File: config.mk
export PLATFORM = ihp-sg13g2
export DESIGN_NAME = bin_to_bcd_seq
export DESIGN_NICKNAME = d
export VERILOG_FILES = /design/src/rtl/bcd_pkg.sv /design/src/rtl/bcd_digit_adj.sv /design/src/rtl/bin_to_bcd_seq.sv
export SDC_FILE = /design/constraint.sdc
export NUM_CORES = 1
export LEC_CHECK = 0
export ABC_AREA = 1
export BUFFER_PORTS_ARGS = -buffer_cell sg13g2_buf_4
export CAP_MARGIN = 15
export CORE_UTILIZATION = 40
export CTS_CLUSTER_SIZE = 8
export DETAILED_ROUTE_END_ITERATION = 12
export SLEW_MARGIN = 0
export SYNTH_ARGS = -nofsm -noshare
export SYNTH_HDL_FRONTEND = slang
export SYNTH_SLANG_ARGS = --single-unit
File: constraint.sdc
create_clock -name clk -period 1.9 [get_ports clk]
set_clock_uncertainty 0.15 [all_clocks]
set_input_delay 0.19 -clock clk [delete_from_list [all_inputs] [get_ports clk]]
set_output_delay 0.19 -clock clk [all_outputs]
set_load 0.01 [all_outputs]
File: src/rtl/bcd_pkg.sv
// Shared constants, FSM state type and leading-blank helper for the
// sequential binary-to-BCD converter (bin_to_bcd_seq).
package bcd_pkg;

  localparam int DIGITS     = 4;
  localparam int DIGIT_W    = 4;
  // One extra scratch digit catches the ten-thousands position for saturation.
  localparam int SCR_DIGITS = DIGITS + 1;
  localparam int SCR_W      = SCR_DIGITS * DIGIT_W;

  localparam int          MAX_DEC   = 9999;
  localparam logic [15:0] SAT_BCD   = 16'h9999;
  localparam logic [3:0]  BLANK_RST = 4'b1110;

  typedef enum logic [0:0] {
    IDLE  = 1'b0,
    SHIFT = 1'b1
  } state_t;

  // Leading-zero blank mask, bit 3 = thousands; the ones digit always shows.
  function automatic logic [3:0] lead_blank(input logic [15:0] d);
    logic [3:0] m;
    m    = 4'b0000;
    m[3] = (d[15:12] == 4'd0);
    m[2] = m[3] && (d[11:8] == 4'd0);
    m[1] = m[2] && (d[7:4] == 4'd0);
    m[0] = 1'b0;
    return m;
  endfunction

endpackage

File: src/rtl/bcd_digit_adj.sv
// Double-dabble digit correction: a scratch digit of 5 or more gets +3 so
// that the following left shift carries correctly into the next decade.
module bcd_digit_adj
  import bcd_pkg::*;
(
  input  logic [DIGIT_W-1:0] din,
  output logic [DIGIT_W-1:0] dout
);

  // Add-3 correction when the digit would reach 10 or more after doubling.
  always_comb begin
    dout = din;
    if (din >= 4'd5) begin
      dout = din + 4'd3;
    end else begin
      dout = din;
    end
  end

endmodule

File: src/rtl/bin_to_bcd_seq.sv
// Sequential binary-to-BCD converter, one input bit per clock (double dabble).
// Feeds the 4-digit multiplexed seven-segment display driver: the packed
// result is registered and announced by a one-cycle done pulse.
// Values above 9999 saturate to 16'h9999 with overflow set.
// Optional feature macro: BCD_LEADING_BLANK_EN adds the registered
// leading-zero blank mask output.
module bin_to_bcd_seq
  import bcd_pkg::*;
#(
  parameter int WIDTH = 14
) (
  input  logic             clk,
  input  logic             reset,
  input  logic             start,
  input  logic [WIDTH-1:0] bin,
  output logic             busy,
  output logic             done,
  output logic [15:0]      bcd,
  output logic             overflow
`ifdef BCD_LEADING_BLANK_EN
  ,
  output logic [3:0]       blank
`endif
);

  localparam int CNT_W = $clog2(WIDTH);
  localparam logic [CNT_W-1:0] CNT_LAST = CNT_W'(WIDTH - 1);

  state_t                 state_r;
  state_t                 state_nx_s;
  logic [CNT_W-1:0]       cnt_r;
  logic [WIDTH-1:0]       shreg_r;
  logic [SCR_W-1:0]       scratch_r;
  logic [SCR_W-1:0]       adj_s;
  logic [SCR_W+WIDTH-1:0] cat_s;
  logic [SCR_W-1:0]       scratch_nx_s;
  logic [WIDTH-1:0]       shreg_nx_s;
  logic                   load_s;
  logic                   shift_s;
  logic                   finish_s;
  logic [15:0]            res_bcd_s;
  logic                   res_ovf_s;
  logic                   busy_r;
  logic                   done_r;
  logic [15:0]            bcd_r;
  logic                   overflow_r;

  for (genvar g = 0; g < SCR_DIGITS; g++) begin : g_adj
    bcd_digit_adj u_adj (
      .din  (scratch_r[g*DIGIT_W +: DIGIT_W]),
      .dout (adj_s[g*DIGIT_W +: DIGIT_W])
    );
  end

  // Corrected scratch and input bits shift left together as one long register.
  assign cat_s        = {adj_s, shreg_r} << 1;
  assign scratch_nx_s = cat_s[SCR_W+WIDTH-1:WIDTH];
  assign shreg_nx_s   = cat_s[WIDTH-1:0];

  // FSM state register.
  always_ff @(posedge clk or posedge reset) begin
    if (reset) begin
      state_r <= IDLE;
    end else begin
      state_r <= state_nx_s;
    end
  end

  // Next-state and datapath control; start is only looked at while idle.
  always_comb begin
    state_nx_s = state_r;
    load_s     = 1'b0;
    shift_s    = 1'b0;
    finish_s   = 1'b0;
    case (state_r)
      IDLE: begin
        if (start) begin
          state_nx_s = SHIFT;
          load_s     = 1'b1;
        end else begin
          state_nx_s = IDLE;
        end
      end
      SHIFT: begin
        shift_s = 1'b1;
        if (cnt_r == CNT_LAST) begin
          state_nx_s = IDLE;
          finish_s   = 1'b1;
        end else begin
          state_nx_s = SHIFT;
        end
      end
      default: begin
        state_nx_s = IDLE;
      end
    endcase
  end

  // Saturate when the final shift leaves anything in the ten-thousands digit.
  always_comb begin
    res_bcd_s = 16'h0000;
    res_ovf_s = 1'b0;
    if (scratch_nx_s[SCR_W-1:SCR_W-DIGIT_W] != 4'd0) begin
      res_bcd_s = SAT_BCD;
      res_ovf_s = 1'b1;
    end else begin
      res_bcd_s = scratch_nx_s[15:0];
      res_ovf_s = 1'b0;
    end
  end

  // Shift register, scratch digits and bit counter.
  always_ff @(posedge clk or posedge reset) begin
    if (reset) begin
      cnt_r     <= {CNT_W{1'b0}};
      shreg_r   <= {WIDTH{1'b0}};
      scratch_r <= {SCR_W{1'b0}};
    end else if (load_s) begin
      cnt_r     <= {CNT_W{1'b0}};
      shreg_r   <= bin;
      scratch_r <= {SCR_W{1'b0}};
    end else if (shift_s) begin
      cnt_r     <= cnt_r + CNT_W'(1);
      shreg_r   <= shreg_nx_s;
      scratch_r <= scratch_nx_s;
    end else begin
      cnt_r     <= cnt_r;
      shreg_r   <= shreg_r;
      scratch_r <= scratch_r;
    end
  end

  // Status flags; busy follows the next state so it rises on the accepted start edge.
  always_ff @(posedge clk or posedge reset) begin
    if (reset) begin
      busy_r <= 1'b0;
      done_r <= 1'b0;
    end else begin
      busy_r <= (state_nx_s == SHIFT);
      done_r <= finish_s;
    end
  end

  // Result registers update only on the final shift, so no partial value shows.
  always_ff @(posedge clk or posedge reset) begin
    if (reset) begin
      bcd_r      <= 16'h0000;
      overflow_r <= 1'b0;
    end else if (finish_s) begin
      bcd_r      <= res_bcd_s;
      overflow_r <= res_ovf_s;
    end else begin
      bcd_r      <= bcd_r;
      overflow_r <= overflow_r;
    end
  end

  assign busy     = busy_r;
  assign done     = done_r;
  assign bcd      = bcd_r;
  assign overflow = overflow_r;

`ifdef BCD_LEADING_BLANK_EN
  logic [3:0] blank_r;

  // Blank mask is registered alongside the digits it describes.
  always_ff @(posedge clk or posedge reset) begin
    if (reset) begin
      blank_r <= BLANK_RST;
    end else if (finish_s) begin
      blank_r <= lead_blank(res_bcd_s);
    end else begin
      blank_r <= blank_r;
    end
  end

  assign blank = blank_r;
`endif

endmodule
File: ihp-sg13g2_excerpts/config.mk
# Excerpt of ihp-sg13g2/config.mk
# A value set with ?= is a default, which the design's own settings replace.
export DONT_USE_CELLS += \
sg13g2_lgcp_1 \
sg13g2_sighold \
sg13g2_slgcp_1 \
sg13g2_dfrbp_2
export IO_PLACER_V ?= Metal2
export IO_PLACER_H ?= Metal3
export MIN_ROUTING_LAYER    ?= Metal2
export MAX_ROUTING_LAYER    ?= Metal5
File: ihp-sg13g2_excerpts/tech.lef
# Excerpt of ihp-sg13g2/lef/sg13g2_tech.lef
LAYER Metal2
  TYPE ROUTING ;
  DIRECTION VERTICAL ;
  PITCH 0.48 ;
  WIDTH 0.20 ;
END Metal2
LAYER Metal3
  TYPE ROUTING ;
  DIRECTION HORIZONTAL ;
  PITCH 0.42 ;
  WIDTH 0.20 ;
END Metal3
LAYER Metal4
  TYPE ROUTING ;
  DIRECTION VERTICAL ;
  PITCH 0.48 ;
  WIDTH 0.20 ;
END Metal4
LAYER Metal5
  TYPE ROUTING ;
  DIRECTION HORIZONTAL ;
  PITCH 0.42 ;
  WIDTH 0.20 ;
END Metal5
# Excerpt of ihp-sg13g2/lef/sg13g2_stdcell.lef
SITE CoreSite
  CLASS CORE ;
  SIZE 0.48 BY 3.78 ;
END CoreSite
File: ihp-sg13g2_excerpts/setRC.tcl
# Excerpt of ihp-sg13g2/setRC.tcl
# Resistance in kohm and capacitance in pF, per um of wire. Final timing uses extracted values instead.
set_layer_rc -layer Metal2 -resistance 2.53519E-03 -capacitance 1.69121E-04
set_layer_rc -layer Metal3 -resistance 1.54329E-03 -capacitance 1.82832E-04
set_layer_rc -layer Metal4 -resistance 6.31424E-04 -capacitance 1.66454E-04
set_layer_rc -layer Metal5 -resistance 6.84051E-04 -capacitance 8.57431E-05
set_wire_rc -signal -resistance 2.07259E-03 -capacitance 1.73072E-04
set_wire_rc -clock -resistance 2.48603E-03 -capacitance 1.44812E-04
File: ihp-sg13g2_excerpts/cells.lib
/* Parts of the Liberty data used for synthesis and timing (excerpt, values as in the source).
   Cells: for some kinds of gate, the type with the most instances after synthesis (run 1). It also
   covers part of the worst setup path after layout (run 1). Delay tables are given for some arcs of
   that path, cut to the rows and columns near its slews and loads. Everything else is left out. */
/* ihp-sg13g2/lib/sg13g2_stdcell_typ_1p20V_25C.lib */
library (sg13g2_stdcell_typ_1p20V_25C) {
  delay_model : table_lookup;
  capacitive_load_unit (1,pf);
  leakage_power_unit : "1pW";
  time_unit : "1ns";
  voltage_unit : "1V";
  input_threshold_pct_fall : 50;
  input_threshold_pct_rise : 50;
  nom_temperature : 25;
  nom_voltage : 1.2;
  output_threshold_pct_fall : 50;
  output_threshold_pct_rise : 50;
  slew_lower_threshold_pct_fall : 20;
  slew_lower_threshold_pct_rise : 20;
  slew_upper_threshold_pct_fall : 80;
  slew_upper_threshold_pct_rise : 80;
  operating_conditions (sg13g2_stdcell_typ_1p20V_25C) {
    process : 1;
    temperature : 25;
    voltage : 1.2;
  }
  lu_table_template (TIMING_DELAY_7x7ds1) {
    variable_1 : input_net_transition;
    variable_2 : total_output_net_capacitance;
  }
  cell (sg13g2_buf_1) {
    area : 7.2576;
    pin (X) {
      direction : "output";
      function : "A";
      timing () {
        related_pin : "A";
        timing_sense : positive_unate;
        timing_type : combinational;
        cell_rise (TIMING_DELAY_7x7ds1) {
          index_1 ("0.0186, 0.0966, 0.174");
          index_2 ("0.001, 0.0234, 0.039, 0.0648");
          values ( \
            "0.0497009, 0.115315, 0.158891, 0.230819", \
            "0.0829743, 0.149228, 0.192875, 0.26469", \
            "0.103788, 0.170779, 0.214343, 0.286279" \
          );
        }
      }
    }
    pin (A) {
      direction : "input";
      capacitance : 0.00226339;
    }
  }
  cell (sg13g2_dfrbpq_1) {
    area : 48.9888;
    cell_leakage_power : 510.516;
    pin (Q) {
      direction : "output";
      function : "IQ";
      timing () {
        related_pin : "CLK";
        timing_sense : non_unate;
        timing_type : rising_edge;
        cell_rise (TIMING_DELAY_7x7ds1) {
          index_1 ("0.0186, 0.0966, 0.174");
          index_2 ("0.001, 0.0234, 0.039, 0.0648");
          values ( \
            "0.156312, 0.221556, 0.264872, 0.336742", \
            "0.193883, 0.259702, 0.303134, 0.374646", \
            "0.219552, 0.28525, 0.328671, 0.400172" \
          );
        }
      }
    }
    pin (CLK) {
      direction : "input";
      capacitance : 0.00276968;
    }
    pin (D) {
      direction : "input";
      capacitance : 0.00141962;
    }
    pin (RESET_B) {
      direction : "input";
      capacitance : 0.00508666;
    }
    ff (IQ,IQN) {
      clear : "RESET_B'";
      clocked_on : "CLK";
      next_state : "D";
    }
  }
  cell (sg13g2_inv_1) {
    area : 5.4432;
    cell_leakage_power : 63.0032;
    pin (Y) {
      direction : "output";
      function : "!(A)";
    }
    pin (A) {
      direction : "input";
      capacitance : 0.00286745;
    }
  }
  cell (sg13g2_inv_4) {
    area : 10.8864;
    pin (Y) {
      direction : "output";
      function : "!(A)";
      timing () {
        related_pin : "A";
        timing_sense : negative_unate;
        timing_type : combinational;
        cell_rise (TIMING_DELAY_7x7ds1) {
          index_1 ("0.0966, 0.174, 0.3294");
          index_2 ("0.001, 0.0936");
          values ( \
            "0.031066, 0.126824", \
            "0.0379709, 0.16034", \
            "0.0459545, 0.212193" \
          );
        }
      }
    }
    pin (A) {
      direction : "input";
      capacitance : 0.0112211;
    }
  }
  cell (sg13g2_nand2_1) {
    area : 7.2576;
    cell_leakage_power : 81.2456;
    pin (Y) {
      direction : "output";
      function : "!(A*B)";
      timing () {
        related_pin : "A";
        timing_sense : negative_unate;
        timing_type : combinational;
        cell_rise (TIMING_DELAY_7x7ds1) {
          index_1 ("0.0186, 0.0966, 0.174");
          index_2 ("0.001, 0.0234");
          values ( \
            "0.022718, 0.0868603", \
            "0.0437056, 0.129513", \
            "0.0541793, 0.163308" \
          );
        }
      }
    }
    pin (A) {
      direction : "input";
      capacitance : 0.00288593;
    }
    pin (B) {
      direction : "input";
      capacitance : 0.00297812;
    }
  }
  cell (sg13g2_nor2b_2) {
    area : 12.7008;
    pin (Y) {
      direction : "output";
      function : "!(A+!B_N)";
      timing () {
        related_pin : "A";
        timing_sense : negative_unate;
        timing_type : combinational;
        cell_rise (TIMING_DELAY_7x7ds1) {
          index_1 ("0.0186, 0.0966");
          index_2 ("0.001, 0.0468");
          values ( \
            "0.0307219, 0.166918", \
            "0.0513053, 0.202243" \
          );
        }
      }
    }
    pin (A) {
      direction : "input";
      capacitance : 0.00567165;
    }
    pin (B_N) {
      direction : "input";
      capacitance : 0.00268047;
    }
  }
  cell (sg13g2_o21ai_1) {
    area : 9.072;
    cell_leakage_power : 126.64;
    pin (Y) {
      direction : "output";
      function : "!((A1+A2)*B1)";
    }
    pin (A1) {
      direction : "input";
      capacitance : 0.00337155;
    }
    pin (A2) {
      direction : "input";
      capacitance : 0.0033406;
    }
    pin (B1) {
      direction : "input";
      capacitance : 0.00320963;
    }
  }
}
Yosys cells after proc, flatten, opt, wreduce, memory -nomap -nowiden:

Index checks and enable logic that the tools add are counted.

* equal/unequal tests: 1
* muxes and demuxes: 20
* add/sub/neg operators: 6
* magnitude comparators: 5
* reductions and logical operators: 2
* bitwise gates (word level): 1

Operators by type and width (number)
* $mux W20: 2
* $mux W14: 2
* $mux W4: 6
* $ge A4 B3 Y1 const B: 5
* $add A4 B2 Y4 const B: 4
* $mux W16: 1
* $mux W1: 7
* $add A4 B1 Y4 const B: 1
* $eq A4 B4 Y1 const B: 1
* $reduce_bool A4 Y1: 1
* $add A3 B2 Y3 const B: 1
* $mux W3: 1
* $pmux W1 S2: 1
* $reduce_bool A2 Y1: 1
* $not A1 Y1: 1

* output and inout port bits: 19
* flip-flop bits (word level): 57
* logic and storage cells: 42

Logic depth before layout (Yosys ltp):

Gate-level depths: netlist (run 1).

* word-level depth: 4
* mapped depth: 10
* mapped depth without buffers: 10

Cells and area by module:

From an unflattened synthesis (run 1), not the netlist that was laid out.

* cells, all modules: 350
* area total of the unflattened synthesis: 5261.8 um^2

Modules (own cells, without submodules)
* bin_to_bcd_seq: seq. area each 2792.4 um^2, cells an instance 280, area each 4590.4 um^2, instances 1
* bcd_digit_adj: seq. area each 0.0 um^2, cells an instance 14, area each 134.3 um^2, instances 5

Least setup slack after synthesis (run 1):

OpenSTA, ideal clock, no wires.

* path type: register -> register
* start: register busy (netlist name)
* end: register bcd_r[0] (netlist: bcd[0])
* data arrival time: 883 ps
* setup slack: 746 ps
* data required time: 1628 ps
* clock period less this slack: 1154 ps
* stages on the path, launching flop included: 9
* cell sequence: dfrbpq_1 > buf_8 > nand2_2 > nor2b_2 > nand3_1 > buf_4 > buf_8 > a21oi_2 > nand2_1

RTL lines
* end signal: assignment: line bin_to_bcd_seq.sv:150 `bcd_r <= res_bcd_s;`
* end signal: assignment: line bin_to_bcd_seq.sv:153 `bcd_r <= bcd_r;`
* end: declaration: line bin_to_bcd_seq.sv:45 `logic [15:0] bcd_r;`

Cells and area after synthesis (run 1), for the excerpt's cell types:

Instances and area
* nand2_1: number 137, area 994.3 um^2
* dfrbpq_1: number 57, area 2792.4 um^2
* o21ai_1: number 34, area 308.4 um^2
* inv_1: number 28, area 152.4 um^2
* buf_1: number 6, area 43.5 um^2
* nor2b_2: number 1, area 12.7 um^2
* inv_4: number 1, area 10.9 um^2
* other types (12): number 75, area 738.5 um^2
* total: number 339, area 5053.1 um^2

Worst setup path after layout (run 1), arc by arc:

Loads are pin plus wire capacitance. Wire resistance can move a delay away from a plain table lookup.

* path type: register -> register
* clock arrival at the launching flip-flop: 0.3248 ns

Arcs
* dfrbpq_1: pins CLK->Q, edge in and out rise->rise, wire delay to the input 0.0000 ns, input slew 0.0296 ns, output load 0.0287 pF, cell delay 0.2416 ns
* nand2_2: pins B->Y, edge in and out rise->fall, wire delay to the input 0.0001 ns, input slew 0.1221 ns, output load 0.0147 pF, cell delay 0.0971 ns
* nor2b_2: pins A->Y, edge in and out fall->rise, wire delay to the input 0.0002 ns, input slew 0.0633 ns, output load 0.0097 pF, cell delay 0.0699 ns
* nand3_1: pins A->Y, edge in and out rise->fall, wire delay to the input 0.0001 ns, input slew 0.0628 ns, output load 0.0343 pF, cell delay 0.2662 ns
* inv_4: pins A->Y, edge in and out fall->rise, wire delay to the input 0.0002 ns, input slew 0.2961 ns, output load 0.0103 pF, cell delay 0.0599 ns
* buf_1: pins A->X, edge in and out rise->rise, wire delay to the input 0.0000 ns, input slew 0.0556 ns, output load 0.0351 pF, cell delay 0.1638 ns
* nand2_2: pins B->Y, edge in and out rise->fall, wire delay to the input 0.0004 ns, input slew 0.1484 ns, output load 0.0150 pF, cell delay 0.1046 ns
* buf_1: pins A->X, edge in and out fall->fall, wire delay to the input 0.0001 ns, input slew 0.0676 ns, output load 0.0251 pF, cell delay 0.1329 ns
* nand2_1: pins A->Y, edge in and out fall->rise, wire delay to the input 0.0006 ns, input slew 0.0841 ns, output load 0.0039 pF, cell delay 0.0510 ns

* data arrival time: 1.5135 ns
* data required time: 1.9619 ns
* setup slack: 0.4484 ns

==> impl_metrics.toml, run 1 <==
[worst_setup_path]
cp-end-kind = "flip-flop"
cp.required_ps = 1960
r2r_cells = 8
worstPathMaxFanout = 8
critPathKind = "reg -> reg"
critPathArrivalTime_ps = 1510
cp-start-kind = "flip-flop"

[global_route]
grt_pass1_vias = 2523
overflow = 0
grt_pass1_wl_mm = 14.9
grt_use_total_pct = 6.16
antenna_found_initial = 0
grt_max_degree = 17

[layout]
drive_gt1_share_pct = 13.6
syn_to_final_growth_pct = 24.0
fin_nets = 438
diodes = 0

[cts]
tritoncts = "done"
clk_pin_slew_ps = 30
clk_latency_ps = 330
numCtsBuffers = 17
cts_max_level = 4
post_cts_resized = 0
clk_path_buf_depth = 2
holdBufCountCts = 14
clock_sinks = 57
cts_setup_buffers = 0
clockRootBuffer = "buf_4"

[floorplan]
core_area_um2 = 12300
floorplan.rows = 29
dieArea_um2 = 21700
n_tap_cell = 0
chipWidth_um = 147
start_util_pct = 41.2
ios = 36
die_y_um = 147

[hold_path]
min_path_type = "in -> reg"
whs_path_depth = 4

[drt]
drtPass1Iterations = 4
vias = 2380
via_per_inst = 5.59
dr.first_iter.drc_count = 123
drc = 0
wl_mm = 9.01
wl_per_cell_um = 21.2
antenna_left = 0

[logic_synthesis]
yosysSeqAreaShare_pct = 55.3
syn-mean-instance-area_um2 = 14.9
netlist.top_cell.by_area = "dfrbpq_1"
synth_area_um2 = 5050
ys_seq_elements = 57
ys_warn_count = 1
synth_ff_type = "dfrbpq_1"
synth_area_leaders = "dfrbpq_1 (55%), nand2_1 (20%), o21ai_1 (6.1%)"
synth_top_area_share_pct = 55.3
synth_cells = 339
synth.distinct_cells = 19
syn-num-nets = 356

[timing]
hold_viol = 0
drv_slew = 0
fin_setup_tns_ps = 0
drv_fanout = 1
setup_viol = 0
fmax_ghz = 0.689
fin_crit_ps = 1450
period_share_pct = 76.4
layout_setup_ws_ps = 448
worst_slew_pin_slew_ps = 311
rsz0062_at_grt = "no"
slew_headroom_pct = 87.6

[power_and_ir_drop]
p_leak_nw = 414
ir_worst_vdd_v = 0.00741
p_per_area_nw_per_um2 = 788

[outcome]
violations = "max-fanout violations"
status = "finished, violations left"

[placement]
place_congestion = 0.460
numPortBuffers = 35
pre_cts_ws_ps = 455
dp_hpwl_mm = 6.65

[run]
drv_cap = 0
==> sequential cells by signal, indices dropped and copies added (netlist names) <==
name	flops
shreg_r	14
bcd	16
done	1
busy	1
cnt_r	4
overflow	1
scratch_r	20
==> critical path, cell delays in order (launching register included) <==
cell,delay (ps)
dfrbpq_1,240
nand2_2,100
nor2b_2,70
nand3_1,270
inv_4,60
buf_1,160
nand2_2,100
buf_1,130
nand2_1,50
==> layer usage <==
metal | global-route usage, % | routed length [um] | up-vias | share of wire, %
Metal5 | 0 | 0 | - | 0
Metal4 | 0 | 126 | 0 | 1.4
Metal3 | 10.3 | 4160 | 22 | 46
Metal2 | 14.9 | 4720 | 1068 | 52
Metal1 | - | - | 1290 | -
==> stage by stage <==
step / power, mW / utilization, % / hold WS [ps] / instances / cell area (um^2)
floorplan: 3.47 / - / 122 / 339 / 5050
global placement: 3.91 / 45.7 / 136 / 388 / 5610
detailed placement: 3.93 / 45.7 / 139 / 388 / 5610
CTS: 4.97 / 51.1 / 17.5 / 426 / 6270
global route: 5.25 / 51.1 / 29.9 / 426 / 6270
finish: 4.94 / 51.1 / 27.0 / 426 / 6270
==> final timing paths <==
| check | end | startpoint | slack (ps) |
|---|---|---|---|
| worst min-delay path | scratch_r[4] | start | 30 |
| worst max register to register | bcd[7] | busy | 450 |
| worst min register to register | bcd[14] | bcd[14] | 140 |
| max in group asynchronous | scratch_r[4] | reset | 1170 |
| min in group asynchronous | bcd[3] | reset | 120 |
| worst max-delay path | bcd[7] | busy | 450 |
==> Yosys cell counts, types with 2 or more instances <==
cell type and count:
nand2_1 137, dfrbpq_1 57, o21ai_1 34, inv_1 28, nor2_1 21, nand3_1 20
a21oi_1 11, buf_1 6, a21o_1 4, and2_1 4, xnor2_1 4, buf_8 3
nor2b_1 3, nand2_2 2
==> cell type report <==
class                      count  area (um^2)
sequential                    57         2790
clock buffer                  17          392
fill                         706         5990
clock inverter                 7         38.1
multi-input combinational    243         1970
inverter                      29          163
timing repair buffer          73          911
==> cells by family (layout without fill, tap and decap cells) <==
logic type	count (synthesis)	after routing	synth area share (%)
xor+xnor	4	4	1.15
flops	57	57	55.3
simple gates	189	189	28.4
buf+inv	39	126	5.78
compound gates	50	50	9.37
==> layout by cell type, fill, tap and decap left out <==
cell	n
a21o_1	4
o21ai_1	34
nor2_2	1
nand3_1	20
a21oi_2	1
dfrbpq_1	57
dlygate4sd3_1	14
inv_4	1
buf_1	24
nand2_1	137
buf_4	36
buf_8	16
and2_1	4
a21oi_1	11
nor2b_1	3
inv_1	35
xnor2_1	4
nor2b_2	1
nor2_1	21
nand2_2	2
==> power by group <==
| part | switching [mW] | internal (mW) |
|---|---|---|
| clock network | 0.356 | 0.644 |
| registers | 0.212 | 2.34 |
| logic | 0.778 | 0.604 |
| total | 1.35 | 3.59 |
No activity file was read; power rests on OpenSTA's default activity.
==> run 2, diff against run 1 <==
==> constraint.sdc (replaced) <==
create_clock -name clk -period 1.5 [get_ports clk]
set_clock_uncertainty 0.15 [all_clocks]
set_input_delay 0.15 -clock clk [delete_from_list [all_inputs] [get_ports clk]]
set_output_delay 0.15 -clock clk [all_outputs]
set_load 0.01 [all_outputs]
==> run 2 against run 1 <==
The flow still finishes with violations (max-fanout violations). Utilization increased by 0.44 points. Setup slack got worse by 300 ps. Register-to-register slack got worse by 300 ps. Sequential share of layout area fell by 0.38 points. Critical endpoint is now bcd[10]. Final cell count is 1.2% higher. First-iteration DRC count decreased by 21%. Sequential cell count unchanged.
==> impl_metrics.toml, run 2 (synthesis results as in run 1) <==
[outcome]
status = "finished, violations left"
violations = "max-fanout violations"

[layout]
multi_input_area_um2 = 1970
syn_to_final_growth_pct = 25.1
regMostFlops = "scratch_r"
largest_register_ff_count = 20
instances_no_fill = 431
final_common_cell = "nand2_1"
diodes = 0
drive_gt1_share_pct = 14.6
fin_nets = 443
layout_common_cells = "nand2_1 (137), dfrbpq_1 (57), buf_4 (36), inv_1 (34), o21ai_1 (34)"
regArea_um2 = 2790
design_area_um2 = 6320
fill_cells = 714

[cts]
clk_pin_slew_ps = 30
cts_setup_buffers = 0
numCtsBuffers = 17
clk_path_buf_depth = 2
clock_sinks = 57
clockRootBuffer = "buf_4"
clk_latency_ps = 340
tritoncts = "done"
cts_max_level = 4
holdBufCountCts = 15
post_cts_resized = 0

[drt]
vias = 2365
dr.first_iter.drc_count = 97
antenna_left = 0
via_per_inst = 5.49
wl_per_cell_um = 20.4
wl_mm = 8.80
drtPass1Iterations = 4
drc = 0

[power_and_ir_drop]
p_leak_nw = 409
p_per_area_nw_per_um2 = 990
ir_worst_vdd_v = 0.0173

[timing]
hold_viol = 0
slew_headroom_pct = 90.3
drv_slew = 0
fin_setup_tns_ps = 0
setup_viol = 0
worst_slew_pin_slew_ps = 242
period_share_pct = 90.4
fin_crit_ps = 1360
rsz0062_at_grt = "no"
drv_fanout = 1
fmax_ghz = 0.737

[global_route]
grt_pass1_vias = 2510
grt_max_degree = 17
grt_use_total_pct = 6.05
overflow = 0
grt_pass1_wl_mm = 14.6
antenna_found_initial = 0

[placement]
numPortBuffers = 35
placed_area_um2 = 5640
dp_hpwl_mm = 6.58
place_congestion = 0.462
dp.cells = 392

[floorplan]
n_tap_cell = 0
floorplan.rows = 29
die_y_um = 147
start_util_pct = 41.2
core_area_um2 = 12300
chipWidth_um = 147
ios = 36
dieArea_um2 = 21700

[worst_setup_path]
critPathSlowestCell = "nand3_1"
cp-start-kind = "flip-flop"
worstPathMaxFanout = 6
critPathKind = "reg -> reg"
r2r_cells = 8
critPathArrivalTime_ps = 1420
worst-path-stages = 8
crit_chain = "nand2_2, nor2b_2, nand3_1, buf_1, buf_1, a21oi_1, nand2_1, nand2_1"
cp.required_ps = 1570
cp-end-kind = "flip-flop"
path_delay_family = "simple AND/OR/NAND/NOR gates"
slowest_delay_ps = 220
crit_buf_inv = 2

[hold_path]
whs_path_depth = 5
min_path_type = "in -> reg"

[run]
drv_cap = 0
## run 2: where the power goes
part | switching (mW) | internal [mW]
sequential | 0.254 | 2.97
combinational | 0.984 | 0.777
clock | 0.453 | 0.817
## run 2: tightest hold or removal path, stage by stage
cell and delay [ps]:
buf_4 70, nor2_1 80, buf_1 130, nand2_1 50
o21ai_1 40
## run 2: area by class of cell
cell class	count	share of cell area, %
multi-input combinational	243	31.2
clock buffer	17	6.20
sequential	57	44.2
inverter	29	2.61
timing repair buffer	78	15.2
clock inverter	7	0.603
## run 2: path summary, 6_finish.rpt
path	from	to	slack [ps]
hold / removal	start	scratch_r[14]	60
setup reg to reg	cnt_r[0]	bcd[10]	140
min in group asynchronous	reset	cnt_r[3]	270
max in group asynchronous	reset	bcd[5]	530
setup / recovery	cnt_r[0]	bcd[10]	140
hold reg to reg	bcd[14]	bcd[14]	140
## run 2: stage by stage
stage | hold slack, ps | power, mW | worst slack [ps] | utilization (%)
6_report | 55.5 | 6.25 | 144 | 51.5
5_1_grt | 85.5 | 6.64 | 7.39 | 51.5
4_1_cts | 53.8 | 6.29 | 118 | 51.5
3_5_place_dp | 136 | 4.97 | 130 | 46.0
3_3_place_gp | 137 | 4.95 | 158 | 46.0
2_1_floorplan | 99.4 | 4.40 | 346 | -
## run 2: layer usage
layer / vias to the layer above / global-route usage [%] / wire length [um]
Metal5: - / 0 / 0
Metal4: 0 / 0 / 143
Metal3: 21 / 9.84 / 3930
Metal2: 1046 / 15.0 / 4730
Metal1: 1298 / - / -
==> run 3, diff against run 2 <==
--- a/config.mk
+++ b/config.mk
@@ -8,9 +8,12 @@
 export ABC_AREA = 1
 export BUFFER_PORTS_ARGS = -buffer_cell sg13g2_buf_4
 export CAP_MARGIN = 15
+export CELL_PAD_IN_SITES_DETAIL_PLACEMENT = 1
+export CELL_PAD_IN_SITES_GLOBAL_PLACEMENT = 1
 export CORE_UTILIZATION = 40
 export CTS_CLUSTER_SIZE = 8
 export DETAILED_ROUTE_END_ITERATION = 12
+export PLACE_DENSITY_LB_ADDON = 0.1
 export SLEW_MARGIN = 0
 export SYNTH_ARGS = -nofsm -noshare
 export SYNTH_HDL_FRONTEND = slang
==> run 3 against run 2 <==
Global-route usage up 0.78 points. Final cell count up 1.9%. Sequential share of layout area is 0.72 points lower. Die area is the same. Sequential cell count stayed put. Register-to-register slack is essentially flat. Cell area rose by 1.7%. Total power up 0.90%. Critical path type unchanged. Wire length increased by 12%. Combinational power up 3%. Count of clock-buffer cells in the layout is the same. The flow still finishes with violations (max-fanout violations). Maximum frequency decreased by 0.85%.
==> impl_metrics.toml, run 3 (synthesis results as in run 1) <==
[outcome]
status = "finished, violations left"
violations = "max-fanout violations"

[power_and_ir_drop]
p_leak_nw = 365
ir_worst_vdd_v = 0.0232
power.share.clock_pct = 20.2
pwr-share-comb_pct = 28.7
swShare_pct = 27.5
total_power_mw = 6.31
p_per_area_nw_per_um2 = 982
p_seq_share_pct = 51.0
switchingPower_mw = 1.74
internal_power_mw = 4.57

[placement]
place_congestion = 0.473
dp_hpwl_mm = 7.17
placed_area_um2 = 5700
dp.cells = 397
pre_cts_ws_ps = 136
numPortBuffers = 35

[drt]
wl_per_cell_um = 22.4
via_per_inst = 5.52
routed-wl-metal4_um = 109
route.layer.metal2.wl_mm = 5.27
vias = 2423
wl_metal3_mm = 4.44
drtPass1Iterations = 4
wl_mm = 9.82
dr.first_iter.drc_count = 69
drc = 0
antenna_left = 0

[run]
drv_cap = 0

[worst_setup_path]
critPathKind = "reg -> reg"
cp-start-kind = "flip-flop"
cp-end-kind = "flip-flop"
critPathArrivalTime_ps = 1430
worstPathMaxFanout = 7
cp.required_ps = 1570

[hold_path]
min_path_type = "reg -> reg"

[layout]
instances_no_fill = 439
syn_to_final_growth_pct = 27.1
layout_common_cells = "nand2_1 (137), dfrbpq_1 (57), buf_4 (37), inv_1 (34), o21ai_1 (34)"
design_area_um2 = 6420
fin_nets = 451
drive_gt1_share_pct = 14.4
final_common_cell = "nand2_1"
largest_register_ff_count = 20
diodes = 0
regMostFlops = "scratch_r"

[floorplan]
die_y_um = 147
dieArea_um2 = 21700
start_util_pct = 41.2
core_area_um2 = 12300
n_tap_cell = 0
ios = 36
floorplan.rows = 29
chipWidth_um = 147

[timing]
setup_viol = 0
worst_slew_pin_slew_ps = 223
period_share_pct = 91.2
drv_slew = 0
hold_viol = 0
slew_headroom_pct = 91.1
layout_setup_ws_ps = 132
fmax_ghz = 0.731
drv_fanout = 1
fin_crit_ps = 1370
rsz0062_at_grt = "no"
fin_setup_tns_ps = 0

[global_route]
grt_pass1_vias = 2736
grt_max_degree = 17
grt_pass1_wl_mm = 16.5
grt_use_total_pct = 6.84
antenna_found_initial = 0
overflow = 0

[cts]
clk_pin_slew_ps = 30
clk_path_buf_depth = 2
tritoncts = "done"
numCtsBuffers = 17
clock_sinks = 57
cts_max_level = 4
clockRootBuffer = "buf_4"
clk_latency_ps = 330
cts_setup_buffers = 0
run 3: cell count changes in the layout (fill, tap and decap cells not counted), sizes merged:
| cell | before | now |
|---|---|---|
| buf | 80 | 85 |
| dlygate4sd3 | 15 | 18 |
run 3: power by group through the flow:
stage / combinational (mW) / clock (mW) / sequential [mW]
CTS: 1.85 / 1.30 / 3.23
global route: 2.10 / 1.38 / 3.28
finish: 1.81 / 1.28 / 3.22
floorplan: 1.18 / 0 / 3.21
global placement: 1.76 / 0 / 3.23
detailed placement: 1.79 / 0 / 3.25
run 3: per-layer routing:
metal	part of all wire (%)	global-route usage (%)	up-vias
Metal5	0	0	-
Metal4	1.1	0	0
Metal3	45	10.7	18
Metal2	54	17.4	1092
Metal1	-	-	1313
run 3: critical path: stages, from the launching register on:
cell	delay (ps)
dfrbpq_1	210
buf_1	150
nor2_1	200
nand2_1	90
dlygate4sd3_1	400
nand3_1	40
run 3: final cells by class:
type                       count  area, um^2
fill                         836        5840
sequential                    57        2790
multi-input combinational    243        1970
timing repair buffer          86        1070
clock buffer                  17         392
inverter                      29         165
clock inverter                 7        38.1
run 3: path summary, 6_finish.rpt:
| path | depth (start not counted) | startpoint | end | slack [ps] |
|---|---|---|---|---|
| worst max-delay path | 5 | busy | shreg_r[13] | 130 |
| worst min-delay path | 2 | bcd[14] | bcd[14] | 150 |
| worst max register to register | 5 | busy | shreg_r[13] | 130 |
| worst min register to register | 2 | bcd[14] | bcd[14] | 150 |
| max in group asynchronous | 5 | reset | shreg_r[0] | 490 |
| min in group asynchronous | 3 | reset | done | 330 |
run 3: repair_timing:
| item | in CTS | in global routing |
|---|---|---|
| gates resized for setup | 0 | 0 |
| hold buffers | 18 | 0 |
| endpoints found under the hold margin | 21 | 0 |
run 3: stage by stage:
| stage | hold WS, ps | util (%) |
|---|---|---|
| 3_3_place_gp | 135 | 46.5 |
| 5_1_grt | 162 | 52.4 |
| 2_1_floorplan | 99.4 | - |
| 3_5_place_dp | 137 | 46.5 |
| 4_1_cts | 149 | 52.4 |
| 6_report | 145 | 52.4 |
